File: src/rtl/alarm_set_controller_pkg.sv
// Purpose: shared types and constants for the alarm front-panel sequencer.
// Latency: n/a (types, constants and a pure helper function only).
// Backpressure: n/a.
package alarm_set_controller_pkg;

    typedef enum logic [2:0] {
        ST_IDLE   = 3'd0,
        ST_T_HR   = 3'd1,
        ST_T_MIN  = 3'd2,
        ST_A_HR   = 3'd3,
        ST_A_MIN  = 3'd4,
        ST_SNOOZE = 3'd5
    } state_t;

    // Operation selector for bcd_time_add.
    typedef enum logic [1:0] {
        ADD_HOUR_INC = 2'd0,
        ADD_MIN_INC  = 2'd1,
        ADD_MINUTES  = 2'd2
    } add_mode_t;

    // edit_field codes driven to the display blink logic.
    localparam logic [1:0] FIELD_NONE    = 2'd0;
    localparam logic [1:0] FIELD_HOURS   = 2'd1;
    localparam logic [1:0] FIELD_MINUTES = 2'd2;

    localparam int HOUR_MAX    = 23;
    localparam int MIN_MAX     = 59;
    localparam int MIN_PER_DAY = 1440;

    // hh:mm in BCD, laid out in the same order as the load bus.
    typedef struct packed {
        logic [1:0] h1;
        logic [3:0] h0;
        logic [3:0] m1;
        logic [3:0] m0;
    } bcd_time_t;

    function automatic logic is_edit_state(input state_t s);
        return (s == ST_T_HR) || (s == ST_T_MIN) || (s == ST_A_HR) || (s == ST_A_MIN);
    endfunction

endpackage

File: src/rtl/alarm_set_controller_if.sv
// Purpose: panel-side bundle: debounced buttons, current time in, BCD load bus and pulses out.
// Latency: n/a (wires only).
// Backpressure: none; pulses are fire-and-forget single cycles.
interface alarm_set_controller_if;
    import alarm_set_controller_pkg::*;

    logic       btn_mode;
    logic       btn_up;
    logic       btn_cancel;
    logic       btn_snooze;
    logic       alarm_active;
    logic [1:0] cur_hour1;
    logic [3:0] cur_hour0;
    logic [3:0] cur_min1;
    logic [3:0] cur_min0;
    logic [1:0] hour_in1;
    logic [3:0] hour_in0;
    logic [3:0] minute_in1;
    logic [3:0] minute_in0;
    logic       load_time;
    logic       load_alarm;
    logic       stop_alarm;
    logic       editing;
    logic [1:0] edit_field;

    // slave = the sequencer; master = whatever drives the buttons and observes the bus.
    modport slave (
        input  btn_mode, btn_up, btn_cancel, btn_snooze, alarm_active,
        input  cur_hour1, cur_hour0, cur_min1, cur_min0,
        output hour_in1, hour_in0, minute_in1, minute_in0,
        output load_time, load_alarm, stop_alarm, editing, edit_field
    );

    modport master (
        output btn_mode, btn_up, btn_cancel, btn_snooze, alarm_active,
        output cur_hour1, cur_hour0, cur_min1, cur_min0,
        input  hour_in1, hour_in0, minute_in1, minute_in0,
        input  load_time, load_alarm, stop_alarm, editing, edit_field
    );
endinterface

File: src/rtl/alarm_set_controller_bcd_time_add.sv
// Purpose: BCD hh:mm adder: hour+1 (wrap 23->00), minute+1 (wrap 59->00, no carry), or +N minutes mod 1440.
// Latency: combinational.
// Backpressure: none.
module bcd_time_add
    import alarm_set_controller_pkg::*;
(
    input  bcd_time_t  time_i,
    input  logic [5:0] addend_i,
    input  add_mode_t  mode_i,
    output bcd_time_t  sum_o
);
    // Everything is done in binary and re-encoded; this gives the 09->10, 19->20
    // and 23->00 hour behaviour without special-casing each BCD digit.
    logic [4:0]  hh_bin;
    logic [5:0]  mm_bin;
    logic [10:0] tot_raw;
    logic [10:0] tot_wrap;
    logic [4:0]  hh_sum;
    logic [5:0]  mm_sum;

    always_comb begin
        hh_bin   = 5'(time_i.h1) * 5'd10 + 5'(time_i.h0);
        mm_bin   = 6'(time_i.m1) * 6'd10 + 6'(time_i.m0);
        tot_raw  = 11'(hh_bin) * 11'd60 + 11'(mm_bin) + 11'(addend_i);
        // addend < 64 so one conditional subtract is enough for the day wrap.
        tot_wrap = (tot_raw >= 11'(MIN_PER_DAY)) ? tot_raw - 11'(MIN_PER_DAY) : tot_raw;
        hh_sum   = hh_bin;
        mm_sum   = mm_bin;
        case (mode_i)
            ADD_HOUR_INC: hh_sum = (hh_bin >= 5'(HOUR_MAX)) ? 5'd0 : hh_bin + 5'd1;
            ADD_MIN_INC:  mm_sum = (mm_bin >= 6'(MIN_MAX)) ? 6'd0 : mm_bin + 6'd1;
            ADD_MINUTES: begin
                hh_sum = 5'(tot_wrap / 11'd60);
                mm_sum = 6'(tot_wrap % 11'd60);
            end
            default: ;
        endcase
        sum_o.h1 = 2'(hh_sum / 5'd10);
        sum_o.h0 = 4'(hh_sum % 5'd10);
        sum_o.m1 = 4'(mm_sum / 6'd10);
        sum_o.m0 = 4'(mm_sum % 6'd10);
    end
endmodule

File: src/rtl/alarm_set_controller.sv
// Purpose: front-panel edit FSM for alarm_clock: edits time/alarm via mode/up/cancel, snooze re-arm; ports clk, reset (sync, active-low), panel_if (slave).
// Latency: every output registered; button edge -> output change on the next clk edge.
// Backpressure: none; load_time/load_alarm/stop_alarm are single-cycle, never overlapping.
module alarm_set_controller
    import alarm_set_controller_pkg::*;
#(
    parameter int REPEAT_DELAY = 25_000_000,
    parameter int REPEAT_RATE  = 5_000_000,
    parameter int SNOOZE_MIN   = 9
) (
    input  logic                clk,
    input  logic                reset,
    alarm_set_controller_if.slave panel_if
);
    if (SNOOZE_MIN < 1 || SNOOZE_MIN > MIN_MAX) begin : g_bad_snooze
        $error("SNOOZE_MIN must be within 1..59");
    end
    if (REPEAT_DELAY < 1 || REPEAT_RATE < 1) begin : g_bad_repeat
        $error("REPEAT_DELAY and REPEAT_RATE must be at least 1");
    end

    localparam int RPT_MAX = (REPEAT_DELAY > REPEAT_RATE) ? REPEAT_DELAY : REPEAT_RATE;
    localparam int CW      = $clog2(RPT_MAX + 1);

    logic        mode_q, up_q, cancel_q, snooze_q;
    logic        mode_edge, up_edge, cancel_edge, snooze_edge;
    state_t      state_q, state_d;
    bcd_time_t   bus_q, bus_d, shadow_q, shadow_d;
    bcd_time_t   cur_time, bus_base, add_in, add_out;
    add_mode_t   add_mode;
    logic        load_time_q, load_time_d, load_alarm_q, load_alarm_d;
    logic        stop_alarm_q, stop_alarm_d;
    logic        editing_q, editing_d;
    logic [1:0]  edit_field_q, edit_field_d;
    logic [CW-1:0] rpt_cnt_q, rpt_cnt_d;
    logic        rpt_on_q, rpt_on_d;
    logic        up_held, rpt_fire, inc;

    assign mode_edge   = panel_if.btn_mode   & ~mode_q;
    assign up_edge     = panel_if.btn_up     & ~up_q;
    assign cancel_edge = panel_if.btn_cancel & ~cancel_q;
    assign snooze_edge = panel_if.btn_snooze & ~snooze_q;

    assign cur_time = {panel_if.cur_hour1, panel_if.cur_hour0, panel_if.cur_min1, panel_if.cur_min0};

    // The cycle carrying load_time still shows the committed time; the alarm
    // shadow takes over the bus from the next edge, and an up edge landing in
    // that cycle is applied on top of the shadow rather than the old time.
    assign bus_base = load_time_q ? shadow_q : bus_q;

    // IDLE only ever needs the snooze sum; edit states need the field increment.
    always_comb begin
        add_in   = bus_base;
        add_mode = ADD_HOUR_INC;
        if (state_q == ST_IDLE) begin
            add_in   = cur_time;
            add_mode = ADD_MINUTES;
        end else if (state_q == ST_T_MIN || state_q == ST_A_MIN) begin
            add_mode = ADD_MIN_INC;
        end
    end

    bcd_time_add u_add (
        .time_i   (add_in),
        .addend_i (6'(SNOOZE_MIN)),
        .mode_i   (add_mode),
        .sum_o    (add_out)
    );

    // Auto-repeat: cnt is the number of held cycles so far; first repeat at
    // REPEAT_DELAY, then every REPEAT_RATE (counter reloads to 1 on each fire).
    assign up_held  = panel_if.btn_up && is_edit_state(state_q);
    assign rpt_fire = up_held && (rpt_on_q ? (rpt_cnt_q == CW'(REPEAT_RATE))
                                           : (rpt_cnt_q == CW'(REPEAT_DELAY)));
    assign inc      = up_edge | rpt_fire;

    always_comb begin
        state_d      = state_q;
        bus_d        = bus_base;
        shadow_d     = shadow_q;
        load_time_d  = 1'b0;
        load_alarm_d = 1'b0;
        stop_alarm_d = 1'b0;
        case (state_q)
            ST_IDLE: begin
                if (mode_edge) begin
                    state_d = ST_T_HR;
                    bus_d   = cur_time;
                end else if (snooze_edge && panel_if.alarm_active) begin
                    state_d      = ST_SNOOZE;
                    stop_alarm_d = 1'b1;
                    bus_d        = add_out;
                end
            end
            ST_T_HR, ST_A_HR: begin
                if (cancel_edge)    state_d = ST_IDLE;
                else if (mode_edge) state_d = (state_q == ST_T_HR) ? ST_T_MIN : ST_A_MIN;
                else if (inc)       bus_d   = add_out;
            end
            ST_T_MIN: begin
                if (cancel_edge) begin
                    state_d = ST_IDLE;
                end else if (mode_edge) begin
                    state_d     = ST_A_HR;
                    load_time_d = 1'b1;
                end else if (inc) begin
                    bus_d = add_out;
                end
            end
            ST_A_MIN: begin
                if (cancel_edge) begin
                    state_d = ST_IDLE;
                end else if (mode_edge) begin
                    state_d      = ST_IDLE;
                    load_alarm_d = 1'b1;
                    shadow_d     = bus_q;
                end else if (inc) begin
                    bus_d = add_out;
                end
            end
            // Snoozed alarm goes straight to alarm_clock; shadow keeps the user's alarm.
            ST_SNOOZE: begin
                state_d      = ST_IDLE;
                load_alarm_d = 1'b1;
            end
            default: state_d = ST_IDLE;
        endcase
    end

    always_comb begin
        rpt_cnt_d = '0;
        rpt_on_d  = 1'b0;
        if (up_held && state_d == state_q) begin
            if (rpt_fire) begin
                rpt_cnt_d = CW'(1);
                rpt_on_d  = 1'b1;
            end else begin
                rpt_cnt_d = rpt_cnt_q + CW'(1);
                rpt_on_d  = rpt_on_q;
            end
        end
    end

    always_comb begin
        editing_d = is_edit_state(state_d);
        case (state_d)
            ST_T_HR, ST_A_HR:   edit_field_d = FIELD_HOURS;
            ST_T_MIN, ST_A_MIN: edit_field_d = FIELD_MINUTES;
            default:            edit_field_d = FIELD_NONE;
        endcase
    end

    always_ff @(posedge clk) begin
        if (!reset) begin
            mode_q       <= 1'b0;
            up_q         <= 1'b0;
            cancel_q     <= 1'b0;
            snooze_q     <= 1'b0;
            state_q      <= ST_IDLE;
            bus_q        <= '0;
            shadow_q     <= '0;
            load_time_q  <= 1'b0;
            load_alarm_q <= 1'b0;
            stop_alarm_q <= 1'b0;
            editing_q    <= 1'b0;
            edit_field_q <= FIELD_NONE;
            rpt_cnt_q    <= '0;
            rpt_on_q     <= 1'b0;
        end else begin
            mode_q       <= panel_if.btn_mode;
            up_q         <= panel_if.btn_up;
            cancel_q     <= panel_if.btn_cancel;
            snooze_q     <= panel_if.btn_snooze;
            state_q      <= state_d;
            bus_q        <= bus_d;
            shadow_q     <= shadow_d;
            load_time_q  <= load_time_d;
            load_alarm_q <= load_alarm_d;
            stop_alarm_q <= stop_alarm_d;
            editing_q    <= editing_d;
            edit_field_q <= edit_field_d;
            rpt_cnt_q    <= rpt_cnt_d;
            rpt_on_q     <= rpt_on_d;
        end
    end

    assign panel_if.hour_in1   = bus_q.h1;
    assign panel_if.hour_in0   = bus_q.h0;
    assign panel_if.minute_in1 = bus_q.m1;
    assign panel_if.minute_in0 = bus_q.m0;
    assign panel_if.load_time  = load_time_q;
    assign panel_if.load_alarm = load_alarm_q;
    assign panel_if.stop_alarm = stop_alarm_q;
    assign panel_if.editing    = editing_q;
    assign panel_if.edit_field = edit_field_q;
endmodule
File: src/flat_wrapper.sv
// flat-port wrapper written by rule: the top's interface ports become plain ports
module alarm_set_controller_flat import alarm_set_controller_pkg::*;
#(
    parameter int REPEAT_DELAY = 25_000_000,
    parameter int REPEAT_RATE  = 5_000_000,
    parameter int SNOOZE_MIN   = 9
)
  (clk, reset, panel_if_btn_mode, panel_if_btn_up, panel_if_btn_cancel, panel_if_btn_snooze, panel_if_alarm_active, panel_if_cur_hour1, panel_if_cur_hour0, panel_if_cur_min1, panel_if_cur_min0, panel_if_hour_in1, panel_if_hour_in0, panel_if_minute_in1, panel_if_minute_in0, panel_if_load_time, panel_if_load_alarm, panel_if_stop_alarm, panel_if_editing, panel_if_edit_field);
  alarm_set_controller_if panel_if_i ();
  input  logic clk;
  input  logic reset;
  input wire logic [$bits(panel_if_i.btn_mode)-1:0] panel_if_btn_mode;
  input wire logic [$bits(panel_if_i.btn_up)-1:0] panel_if_btn_up;
  input wire logic [$bits(panel_if_i.btn_cancel)-1:0] panel_if_btn_cancel;
  input wire logic [$bits(panel_if_i.btn_snooze)-1:0] panel_if_btn_snooze;
  input wire logic [$bits(panel_if_i.alarm_active)-1:0] panel_if_alarm_active;
  input wire logic [$bits(panel_if_i.cur_hour1)-1:0] panel_if_cur_hour1;
  input wire logic [$bits(panel_if_i.cur_hour0)-1:0] panel_if_cur_hour0;
  input wire logic [$bits(panel_if_i.cur_min1)-1:0] panel_if_cur_min1;
  input wire logic [$bits(panel_if_i.cur_min0)-1:0] panel_if_cur_min0;
  output wire logic [$bits(panel_if_i.hour_in1)-1:0] panel_if_hour_in1;
  output wire logic [$bits(panel_if_i.hour_in0)-1:0] panel_if_hour_in0;
  output wire logic [$bits(panel_if_i.minute_in1)-1:0] panel_if_minute_in1;
  output wire logic [$bits(panel_if_i.minute_in0)-1:0] panel_if_minute_in0;
  output wire logic [$bits(panel_if_i.load_time)-1:0] panel_if_load_time;
  output wire logic [$bits(panel_if_i.load_alarm)-1:0] panel_if_load_alarm;
  output wire logic [$bits(panel_if_i.stop_alarm)-1:0] panel_if_stop_alarm;
  output wire logic [$bits(panel_if_i.editing)-1:0] panel_if_editing;
  output wire logic [$bits(panel_if_i.edit_field)-1:0] panel_if_edit_field;
  assign panel_if_i.btn_mode = panel_if_btn_mode;
  assign panel_if_i.btn_up = panel_if_btn_up;
  assign panel_if_i.btn_cancel = panel_if_btn_cancel;
  assign panel_if_i.btn_snooze = panel_if_btn_snooze;
  assign panel_if_i.alarm_active = panel_if_alarm_active;
  assign panel_if_i.cur_hour1 = panel_if_cur_hour1;
  assign panel_if_i.cur_hour0 = panel_if_cur_hour0;
  assign panel_if_i.cur_min1 = panel_if_cur_min1;
  assign panel_if_i.cur_min0 = panel_if_cur_min0;
  assign panel_if_hour_in1 = panel_if_i.hour_in1;
  assign panel_if_hour_in0 = panel_if_i.hour_in0;
  assign panel_if_minute_in1 = panel_if_i.minute_in1;
  assign panel_if_minute_in0 = panel_if_i.minute_in0;
  assign panel_if_load_time = panel_if_i.load_time;
  assign panel_if_load_alarm = panel_if_i.load_alarm;
  assign panel_if_stop_alarm = panel_if_i.stop_alarm;
  assign panel_if_editing = panel_if_i.editing;
  assign panel_if_edit_field = panel_if_i.edit_field;
  alarm_set_controller #(.REPEAT_DELAY(REPEAT_DELAY), .REPEAT_RATE(REPEAT_RATE), .SNOOZE_MIN(SNOOZE_MIN)) u_core (.clk(clk), .reset(reset), .panel_if(panel_if_i));
endmodule
File: config.mk
export PLATFORM = ihp-sg13g2
export DESIGN_NAME = alarm_set_controller_flat
export DESIGN_NICKNAME = d
export VERILOG_FILES = /design/src/rtl/alarm_set_controller_pkg.sv /design/src/rtl/alarm_set_controller_if.sv /design/src/rtl/alarm_set_controller_bcd_time_add.sv /design/src/rtl/alarm_set_controller.sv /design/src/flat_wrapper.sv
export SDC_FILE = /design/constraint.sdc
export NUM_CORES = 1
export LEC_CHECK = 0
export BUFFER_PORTS_ARGS = -buffer_cell sg13g2_buf_4
export CORE_MARGIN = 20
export CORE_UTILIZATION = 50
export DETAILED_ROUTE_END_ITERATION = 8
export PLACE_DENSITY = 0.73
export SLEW_MARGIN = 20
export SYNTH_ARGS = -nofsm -noshare
export SYNTH_HDL_FRONTEND = slang
export SYNTH_SLANG_ARGS = --single-unit
export TNS_END_PERCENT = 20
File: constraint.sdc
create_clock -name clk -period 7.9 [get_ports clk]
set_clock_uncertainty 0.2 [all_clocks]
set_input_delay 0.79 -clock clk [delete_from_list [all_inputs] [get_ports clk]]
set_output_delay 0.79 -clock clk [all_outputs]
set_load 0.05 [all_outputs]
==> run summary, run 1 <==
The number of nets in the layout was 1238; the mean cell area of the mapped netlist was 12.6 um^2. The worst path needs 6670 ps of the cycle, external delays included. The tools report the placer congestion estimate as 0.538. The critical path in this run is classified as register to register.

Count of instances resized after the clock tree is built: 0. The synthesized design spends more area on one cell type than any other, namely sg13g2_dfrbpq_1. The tree is rooted in a sg13g2_buf_8. Setup violations remaining at the end of the flow were counted as 0.

The tightest min-delay check is of the register to register type. The register bit total from synthesis came out at 67. The largest single stage delay on the critical path is 470 ps. TritonCTS built the clock tree. Derived from the worst setup path, the maximum achievable clock frequency is 150 MHz. The die is 209 um wide. Detailed routing placed a total of 1.43 mm of wire on Metal4.

Detailed-route vias per instance: 6.72. Worst-case headroom to the max-slew limit: 79.0%. The run finished, with violations left. The library cell used most frequently in the layout, excluding fill and tap cells, is sg13g2_nor2_1.

After detailed routing, the average wire length per cell comes to 25.2 um. STA classifies the critical path endpoint as a register. No sink is reached through more buffers than the 2 on the longest clock path.

In this run the worst setup path begins at u_core.panel_if.load_time$_SDFF_PN0_. The post-synthesis to final-layout area growth is 8.87%. The core region is 28100 um^2.

The clock transition at the register clock pins on the worst setup and hold paths after CTS was 30 ps. The logs give 0 for the number of antenna violations at the first check in global routing and 1230 ps for the flop-to-flop setup slack. In the final timing run, aggregate negative setup slack is 0 ps. Via count of the first global-routing pass: 7967. Global routing used 9.31% of the available tracks. Proportion of synthesized chip area in sequential cells: 22.9%. The count of nets left with antenna violations once routing finished came out at 0. 0 antenna diodes ended up in the layout.

The startpoint type of the worst setup path was a register. The first TritonRoute pass finished after 7 iterations. The number of cell rows is 44. The detailed router put a total of 15.6 mm of wire on Metal2. Synthesis produced a netlist whose cell count is 1140.

For the required arrival time at the worst endpoint, the log shows 7890 ps. The data arrival time of the worst path is 6650 ps. The tools report the initial cell density of the core as 51.1%.

In this run, the number of DRC markers left after iteration 0 of detailed routing was 528. The number of cells on the worst reg-to-reg path is 30. In this run, distinct cell masters in the synthesized netlist total 36. The max-fanout violation count was 1. The highest net fanout along the worst path came out at 8. For the pin with the worst max-slew slack, the measured transition is 526 ps. The height of the die works out to 209 um. The tools report the Yosys warning count as 1. The clock reaches the later pin of the worst-skew pair after 300 ps.

In this run, post-CTS hold repair placed 0 buffers. The cell area that synthesis handed to floorplanning was 14400 um^2. The I/O pin total is 41. The checks that failed: max-fanout violations.

The fraction of synthesized cell area taken by the top area cell type was 22.9%; the number of cells traversed by the worst hold path was 1. Ranked by total cell area, the synthesized netlist is headed by sg13g2_dfrbpq_1 (23%), sg13g2_mux2_1 (6.7%), sg13g2_o21ai_1 (6.3%). Endpoint of the worst register-to-register path: u_core.panel_if.minute_in0[3]$_SDFF_PN0_.

During tapcell insertion the tool placed 0 well taps. For this block, the routed nets add up to 30.9 mm of wire. Detailed placer's ending HPWL: 24.8 mm. Setup repair after global routing left no endpoint under its margin. For hold timing, the worst endpoint is u_core.rpt_cnt_q[0]$_SDFF_PN0_. The tools report the clock sink count as 67. The wire length on Metal3 is 13.9 mm, and the final critical-path share of the clock period is 84.4%. The count of maximum capacitance violations was 0.

The most prevalent standard cell on the critical path is sg13g2_a221oi_1. The ratio of cells with drive above 1 in the final layout works out to 5.86%. Summing over every cut layer, the via total after detailed routing is 8248. The max-slew violation count is 0. The global-route wire length before repair came out at 49.2 mm. During placement, the flow inserted port buffers numbering 40.

The tools report the largest net degree at the start of global routing as 17. The tools report the final number of hold-violating endpoints as 0. On the critical path, the stage with the largest delay is an instance of sg13g2_a221oi_1. Worst hold path startpoint: u_core.rpt_cnt_q[0]$_SDFF_PN0_. For this run, design rule violations remaining after detail routing come to 0. The library cells used most frequently in the layout, excluding fill and tap cells, are sg13g2_nor2_1 (118), sg13g2_o21ai_1 (99), sg13g2_nand2_1 (92). The H-tree generated during clock tree synthesis spans 4 levels. After clock tree synthesis, the setup repair step added 0 buffers.

The tools report the startpoint of the lowest-slack register-to-register path as u_core.panel_if.load_time$_SDFF_PN0_. The floorplan step defined a die boundary enclosing 43900 um^2. The logs give 17 for the number of buffers created by CTS and 0 for the global-route congestion overflow total.
-- worst max path at each step --
stage / end / cells after the start
2_1_floorplan: u_core.panel_if.minute_in0[3]$_SDFF_PN0_ / 31
3_3_place_gp: u_core.panel_if.minute_in0[3]$_SDFF_PN0_ / 28
3_5_place_dp: u_core.panel_if.minute_in0[1]$_SDFF_PN0_ / 28
4_1_cts: u_core.panel_if.minute_in0[1]$_SDFF_PN0_ / 30
5_1_grt: u_core.panel_if.minute_in0[1]$_SDFF_PN0_ / 30
6_report: u_core.panel_if.minute_in0[3]$_SDFF_PN0_ / 30
-- synth_stat cells (all sizes together) --
| master | number |
|---|---|
| and4 | 8 |
| nand3 | 56 |
| inv | 23 |
| nand4 | 24 |
| nor4 | 13 |
| a221oi | 50 |
| and3 | 13 |
| mux2 | 53 |
| nor2 | 124 |
| dfrbpq | 67 |
| nor2b | 17 |
| xor2 | 32 |
| buf | 108 |
| nor3 | 21 |
| tiehi | 1 |
| or2 | 15 |
| or3 | 10 |
| or4 | 9 |
| xnor2 | 53 |
| a21oi | 65 |
| a22oi | 41 |
| a21o | 33 |
| and2 | 60 |
| o21ai | 99 |
| nand2b | 38 |
| nand2 | 95 |
| nand3b | 12 |
-- kinds of logic after synthesis --
family                    synth area share, %
xor gates and xnor gates                 8.59
muxes                                    6.70
and+or+nand+nor                          32.2
buffers and inverters                    8.14
other                                  0.0505
DFF                                      22.9
AOI/OAI and AO/OA                        21.5
-- metal layers --
metal | vias to the layer above | share of wire, % | GRT usage [%]
Metal1 | 4181 | - | -
Metal2 | 3768 | 50 | 22.8
Metal3 | 294 | 45 | 15.1
Metal4 | 5 | 4.6 | 0.131
Metal5 | - | 0.13 | 0
-- cell type report --
class / count / area (um^2)
repair buffers: 100 / 1020
tie cells: 67 / 486
inverters: 23 / 127
fillers: 1638 / 12500
clock buffers: 17 / 749
flip-flops and latches: 67 / 3280
multi-input cells: 941 / 9900
clock inverters: 13 / 70.8
-- stage by stage --
stage | setup WS [ps] | utilization [%] | cells | instance area (um^2) | hold slack, ps
6_report | 1230 | 55.6 | 1228 | 15600 | 125
5_1_grt | 681 | 55.6 | 1228 | 15600 | 148
4_1_cts | 1360 | 55.6 | 1228 | 15600 | 122
3_5_place_dp | 1360 | 52.7 | 1198 | 14800 | 113
3_3_place_gp | 1480 | 52.7 | 1198 | 14800 | 105
2_1_floorplan | 2950 | - | 1206 | 14800 | 80.0
-- sequential cells by signal, indices dropped and copies added (netlist names), 2 cells and up --
signal,count
u_core.panel_if.edit_field,2
u_core.panel_if.hour_in0,4
u_core.panel_if.hour_in1,2
u_core.panel_if.minute_in0,4
u_core.panel_if.minute_in1,4
u_core.rpt_cnt_q,25
u_core.shadow_q,14
u_core.state_q,3
-- critical path, delay by kind of cell (launching register included) --
family | cells | cell delay [ps]
and+or+nand+nor | 10 | 1740
DFF | 1 | 290
xor gates and xnor gates | 2 | 350
AOI/OAI and AO/OA | 12 | 2810
buffers and inverters | 6 | 1150
Power of run 1 is left out: the tool's default activity adds up to more than one toggle a clock period on the data nets, which glitch-free logic cannot reach.
==> inputs of run 2 (changes only) <==
clock period = 6.4 ns   (was 7.9 ns; I/O delays follow)
==> run 2 against run 1 <==
Compared with the run above:
- the run still ends with max-fanout violations unresolved
- clock-buffer cell count unchanged
- setup slack got worse by 700 ps
- critical path depth decreased by 3
- core utilization up 0.41 points
- sequential share of layout area decreased by 0.15 points
- via count is 0.65% higher
- global-route usage about the same
- maximum frequency increased by 14%
==> run summary, run 2 (synthesis gave the netlist of run 1 again) <==
The first TritonRoute pass finished after 4 iterations. The most critical setup path has its startpoint at u_core.panel_if.load_time$_SDFF_PN0_. The largest registers in the layout are u_core.rpt_cnt_q x25, u_core.shadow_q x14. Of the cells placed in the final design, the portion with a size suffix greater than 1 is 6.37%. Counting the buffers created by CTS gives 17.

The largest single stage delay on the critical path is 440 ps. The tree built by TritonCTS fans out to 67 sinks. The count of maximum capacitance violations is 0. The post-synthesis to final-layout area growth is 9.66%.

Post-route DRC violation count: 0. STA puts the critical path data arrival time at 5850 ps. The floorplan step defined a die boundary enclosing 43900 um^2. Placer congestion estimate: 0.532. The slowest stage of the critical path is the sg13g2_a221oi_1 cell.

For the max-slew violation count, the log shows 0. The wire-length estimate of the detail-placed layout is 24.8 mm. The run gives 1.80 mm as the detailed-routed wire length on Metal4.

The layout has 1607 filler cells. The number of inserted diodes came out at 0. The pre-CTS setup slack came out at 235 ps.

I/O pin total: 41. The required arrival time at the worst endpoint was 6380 ps; the routed length on Metal2 was 15.3 mm. The post-layout minimum cycle time was 5870 ps. For the worst-skew pair, the clock arrives at the later sink with an insertion delay of 300 ps.

Timing would allow up to 170 MHz. Highest net fanout along the worst path: 8. In the final timing run, aggregate negative setup slack is 0 ps. The register name with the most flops was u_core.rpt_cnt_q. From left edge to right edge, the die measures 209 um. Entering global routing, the biggest net connects 17 pins. The well tap count came out at 0. The worst register-to-register path has a depth of 27.

The setup path with the least slack is of type register to register. The initial utilization of the core area, before any placement, comes to 51.1%. Setup repair after global routing left no endpoint under its margin. The tools report the max-fanout violation count as 1. The tools report the number of nets in the layout as 1250. After floorplanning, the core was sized to cover 28100 um^2. The count of buffers added on input and output ports is 40. The H-tree generated during clock tree synthesis spans 4 levels. Detailed routing inserted a total of 8302 vias. For this run, the total global-route usage over all layers was measured as 9.31%. The number of flip-flops in the largest register was 25; the maximum clock path buffer count was 2. Startpoint of the lowest-slack register-to-register path: u_core.panel_if.load_time$_SDFF_PN0_. Path type of the worst min-delay path: register to register. The endpoint of the worst register-to-register path is u_core.panel_if.minute_in0[3]$_SDFF_PN0_. The slew at the pin closest to its max-slew limit is 510 ps, and the initial detailed-routing violation count is 639. The routed design uses 13.9 mm of Metal3 wire. The buffer and inverter count on the worst path was 5; the number of antenna violations at the first check in global routing was 0. Summing all placed instances gives a cell area of 14900 um^2. TritonCTS built the clock tree. Across all register-to-register paths, the minimum setup slack is 530 ps.

The final number of hold-violating endpoints was 0. Headroom to the max-slew limit came out at 79.7%. Among cell families on the critical path, the largest total delay comes from compound AO/OA/AOI/OAI gates. After clock tree synthesis, the clock-pin slew on the worst setup and hold paths is 30 ps. Average routed wire per standard cell: 25.0 um. The top cell types in the final layout, fill and taps aside, are sg13g2_nor2_1 (118), sg13g2_o21ai_1 (99), sg13g2_nand2_1 (92). In this run the vertical extent of the chip is 209 um. The library cell used as clock root buffer was sg13g2_buf_8. The cell that appears most often on the critical path is sg13g2_a221oi_1. Across the whole layout, storage elements account for 3280 um^2. The first global-routing pass estimated 49.2 mm of wire. The via count of the first global-routing pass was 7944; the final setup violation count was 0. The most frequent standard cell in the layout excluding fill and tap cells was sg13g2_nor2_1.

The count of nets left with antenna violations once routing finished came out at 0. STA classifies the critical path endpoint as a register. Number of cell rows: 44. After routing the design area is 15800 um^2. Using the TritonRoute via totals, the vias-per-cell ratio works out to 6.70.

The smallest hold slack is 127 ps, and the cts-stage hold buffer count is 0. STA classifies the critical path startpoint as a register. The flow ran to the end, but the final reports show violations. The critical path endpoint was u_core.panel_if.minute_in0[3]$_SDFF_PN0_. Signal routing reaches up to Metal5. The run gives 527 ps as the minimum setup slack in the final design.

Summing all multi-input logic gate instances after layout gives 9910 um^2. The final layout contains routed wiring with a total length of 31.0 mm. The global-route congestion overflow total was 0. Final critical-path share of the clock period: 91.8%. The final reports fail on max-fanout violations. Counting buffers and inverters, the worst setup path is 27 cells deep.
-- run 2: cell types whose count changed in the layout (fill, tap and decap cells not counted) --
cell	change
sg13g2_buf_2	+4
sg13g2_a21oi_1	-1
sg13g2_buf_4	+2
sg13g2_buf_1	+6
sg13g2_a21oi_2	+1
-- run 2: cell type report --
cell class / instances / area share [%]
sequential: 67 / 20.8
clock inverter: 13 / 0.449
clock buffer: 17 / 4.76
timing repair buffer: 112 / 7.14
tie: 67 / 3.09
inverter: 23 / 0.806
multi-input combinational: 941 / 62.9
-- run 2: layer usage --
layer | up-vias | global-route usage (%)
Metal2 | 3756 | 23.3
Metal4 | 2 | 0.0603
Metal5 | - | 0
Metal1 | 4197 | -
Metal3 | 347 | 14.8
-- run 2: how the worst min path moves through the flow --
stage | from | end | slack (ps) | cells past startpoint
CTS | u_core.rpt_cnt_q[0]$_SDFF_PN0_ | u_core.rpt_cnt_q[0]$_SDFF_PN0_ | 130 | 1
finish | u_core.rpt_cnt_q[0]$_SDFF_PN0_ | u_core.rpt_cnt_q[0]$_SDFF_PN0_ | 130 | 1
global route | u_core.rpt_cnt_q[0]$_SDFF_PN0_ | u_core.rpt_cnt_q[0]$_SDFF_PN0_ | 150 | 1
global placement | u_core.rpt_cnt_q[0]$_SDFF_PN0_ | u_core.rpt_cnt_q[0]$_SDFF_PN0_ | 100 | 1
detailed placement | u_core.rpt_cnt_q[0]$_SDFF_PN0_ | u_core.rpt_cnt_q[0]$_SDFF_PN0_ | 110 | 1
floorplan | u_core.rpt_cnt_q[0]$_SDFF_PN0_ | u_core.rpt_cnt_q[0]$_SDFF_PN0_ | 80 | 1
-- run 2: worst reg2reg max path: cells and delay by family (launching register included) --
kind | cells | stage delay (ps)
buffers and inverters | 5 | 720
muxes | 1 | 280
DFF | 1 | 290
and+or+nand+nor | 11 | 1870
AOI/OAI and AO/OA | 8 | 2000
xor gates and xnor gates | 2 | 400
-- run 2: timing repair --
| item | 4_1_cts | 5_1_grt |
|---|---|---|
| setup buffers | 0 | 8 |
| endpoints found under the setup margin | 0 | 6 |
| gates resized for setup | 0 | 1 |
-- run 2: per-stage QoR --
stage          cells  util (%)
2_1_floorplan   1206         -
3_3_place_gp    1202      52.9
3_5_place_dp    1202      52.9
4_1_cts         1232      55.8
5_1_grt         1240      56.0
6_report        1240      56.0
Power of run 2 is left out for the same reason.
==> inputs of run 3 (changes only) <==
CORE_MARGIN = default   (was 20)
SYNTH_HIERARCHICAL = 1   (was default)
==> run 3 against run 2 <==
Compared with the run above:
- the run still ends with max-fanout violations unresolved
- maximum frequency is essentially flat
- wire length shrank 3.5%
- critical path type unchanged
- non-clock buffer count grew 21
- largest cell class unchanged
==> run summary, run 3 <==
Type of the worst setup path: register to register. Dividing the detail-routed wire length by the instance count gives 22.8 um. At the end of the flow, the number of nets in the layout was 1321. By instance count, the cell type seen most on the critical path is sg13g2_buf_1. Counting the fill cells in the layout gives 1719.

The tools report the startpoint of the lowest-slack register-to-register path as u_core/state_q[2]$_SDFF_PN0_. The well tap count was 0. For the clock latency reported for the late side of the worst-skew pair, the log shows 300 ps. Subtracting the final worst setup slack from the clock period gives 5870 ps. The register with the most flip-flops in the layout has 25 of them. The congestion estimate from routability-driven global placement came to 0.473. The maximum clock frequency is 170 MHz, and the count of nets left with antenna violations after detail routing is 0.

For the clock sink count, the log shows 67. Entering global routing, the biggest net connects 17 pins. The run gives 1275 as the number of instances in the placed design. Setup repair after global routing left no endpoint under its margin. The number of antenna diodes in the final layout is 0.

The register bit total from synthesis came out at 67. The core footprint was 29100 um^2. STA classifies the critical path startpoint as a register.

Count of buffers from port buffering: 40. The worst hold path begins at u_core/rpt_on_q$_SDFFE_PN0P_. The most frequent standard cell in the layout excluding fill and tap cells is sg13g2_a21oi_1. For this configuration, the core starts out at a cell density of 50.6%. The detailed router finished its first iteration with 627 violations. In the final layout, the registers with the most flip-flops are u_core/rpt_cnt_q x25, u_core/shadow_q x14.

In the global route stage, Metal2 resource usage came out at 22.7%. The most frequent cell after synthesis was sg13g2_a21oi_1. The max-slew violation count is 0. Ranked by flip-flop count, first place goes to u_core/rpt_cnt_q. Post-route DRC violation count: 0. Ratio of cells with drive above 1 in the final layout: 7.86%. The Metal4 global-route usage was 0.0416%; the final setup violation count was 0.

Across the run, the number of max-cap violations was 0. The global routing Metal3 resource utilization is 15.3%, and the final routed wirelength across all metal layers is 29.9 mm. Global-route congestion overflow total: 0. From synthesis to final layout, the design area changed by 10.2%. For the worst setup path, the data required time is 6370 ps. The master of the slowest instance on the critical path is sg13g2_nand4_1. The die covers 42700 um^2. The HPWL after detailed placement is 23.9 mm. The tools report the number of H-tree levels as 4.

TritonCTS built the clock tree. Across every metal layer, demand over resource in global routing totals 9.34%. The final number of hold-violating endpoints was 0. Sorting the synthesized cells by how often they occur yields sg13g2_a21oi_1 (110), sg13g2_nand2_1 (92), sg13g2_nor2_1 (92). After synthesis, the mean cell area works out to 12.5 um^2. The max-fanout violation count is 1. In this design, the stage delay of the slowest critical-path cell is 400 ps.

Clock tree synthesis inserted a total of 17 buffers. Data on the critical path arrives at its endpoint at 5840 ps. The height of the die is 207 um, and the via count of the first global-routing pass is 8171. For this design the top-level I/O count stands at 41. The cell count after synthesis came out at 1177. The highest net fanout along the worst path was 8. In this run the cell area of the synthesized design comes to 14700 um^2.

The most used flip-flop cell after synthesis is sg13g2_dfrbpq_1. The tools report the library cell used as clock root buffer as sg13g2_buf_8. The Yosys warning count came out at 5. Leaving out fill and tap cells, the most frequent cells in the layout are sg13g2_a21oi_1 (108), sg13g2_nor2_1 (92), sg13g2_nand2_1 (92). The first global-routing pass estimated 48.2 mm of wire. The floorplan has 45 rows. The proportion of synthesized chip area in sequential cells was 22.3%; the number of distinct standard cells referenced by the synthesized netlist was 40. In this run the biggest area consumer among cell types represents 22.3% of the synthesized area. The synthesized design spends more area on one cell type than any other, namely sg13g2_dfrbpq_1.

The tools report the number of antenna violations at the first check in global routing as 0. The horizontal die dimension works out to 207 um. Measured against its own limit, the worst slew margin works out to 80.8%. The setup TNS after final layout is 0 ps. The run gives 5 as the detailed-router iteration count before antenna repair. The path type of the worst min-delay path is register to register.

In the finished design, the share of the clock period the worst path needs comes to 91.7%. For the maximum clock path buffer count, the log shows 2. For the pin with the worst max-slew slack, the measured transition is 482 ps. The run finished, with violations left. The most heavily used metal layer in global routing was Metal2. The final reports fail on max-fanout violations.

The detailed router placed 8574 vias in this run. Hold repair after CTS inserted 0 buffers. Yosys attributes the largest share of cell area to sg13g2_dfrbpq_1 (22%), sg13g2_a21oi_1 (6.8%), sg13g2_mux2_1 (5.4%). After detailed routing, the number of vias per cell comes to 6.54.

The clock transition at the register clock pins on the worst setup and hold paths after CTS was 30 ps. The worst setup path is captured at a register. Once layout is complete, the cells apart from fillers number 1311. The beginning of the critical path was u_core/state_q[2]$_SDFF_PN0_.
[run 3: worst max-delay path, delay by kind of cell (launching register included)]
| kind | cells | cell delay [ps] |
|---|---|---|
| flip-flops | 1 | 200 |
| AO/OA/AOI/OAI | 12 | 2040 |
| multiplexers | 1 | 160 |
| AND/OR/NAND/NOR | 13 | 2110 |
| buffers and inverters | 5 | 1020 |
[run 3: worst paths after layout]
kind / to / slack, ps / cells past startpoint
worst max-delay path: u_core/panel_if.minute_in0[2]$_SDFF_PN0_ / 530 / 31
worst max register to register: u_core/panel_if.minute_in0[2]$_SDFF_PN0_ / 530 / 31
worst min-delay path: u_core/rpt_on_q$_SDFFE_PN0P_ / 130 / 2
worst min register to register: u_core/rpt_on_q$_SDFFE_PN0P_ / 130 / 2
[run 3: stage by stage]
stage                     cell area (um^2)  setup WS (ps)  hold slack, ps  utilization (%)
final                                16200            531             125             55.7
after global routing                 16200           18.6             148             55.7
after CTS                            16200            351             129             55.5
after detailed placement             15300            313             121             52.6
after global placement               15300            503             121             52.6
after floorplan                      15300           1280            80.4                -
[run 3: cells by family (layout without fill, tap and decap cells)]
group / count (synthesis) / after routing / share of synthesized area [%]
other: 3 / 86 / 0.148
AO/OA/AOI/OAI: 286 / 286 / 20.9
XOR/XNOR: 58 / 58 / 5.71
flip-flops: 67 / 67 / 22.3
multiplexers: 44 / 44 / 5.41
AND/OR/NAND/NOR: 569 / 569 / 36.0
buffers and inverters: 150 / 201 / 9.65
[run 3: cell type report]
| type | instances | area, um^2 | area share (%) |
|---|---|---|---|
| clock buffer | 17 | 749 | 4.61 |
| multi-input combinational | 957 | 10000 | 61.7 |
| clock inverter | 13 | 70.8 | 0.436 |
| sequential | 67 | 3280 | 20.2 |
| tie | 86 | 624 | 3.84 |
| timing repair buffer | 133 | 1280 | 7.88 |
| inverter | 38 | 209 | 1.28 |
[run 3: routing by layer]
metal | up-vias | part of all wire (%) | wire length (um)
Metal1 | 4396 | - | -
Metal2 | 3908 | 51 | 15300
Metal3 | 268 | 45 | 13400
Metal4 | 2 | 4.0 | 1200
Metal5 | - | 0.0067 | 2
[run 3: repair_timing]
| item | 4_1_cts | 5_1_grt |
|---|---|---|
| setup endpoints to repair | 0 | 6 |
| gates resized for setup | 0 | 2 |
| setup buffers | 0 | 6 |
| endpoints found under the hold margin | 0 | 0 |
Power of run 3 is left out for the same reason.
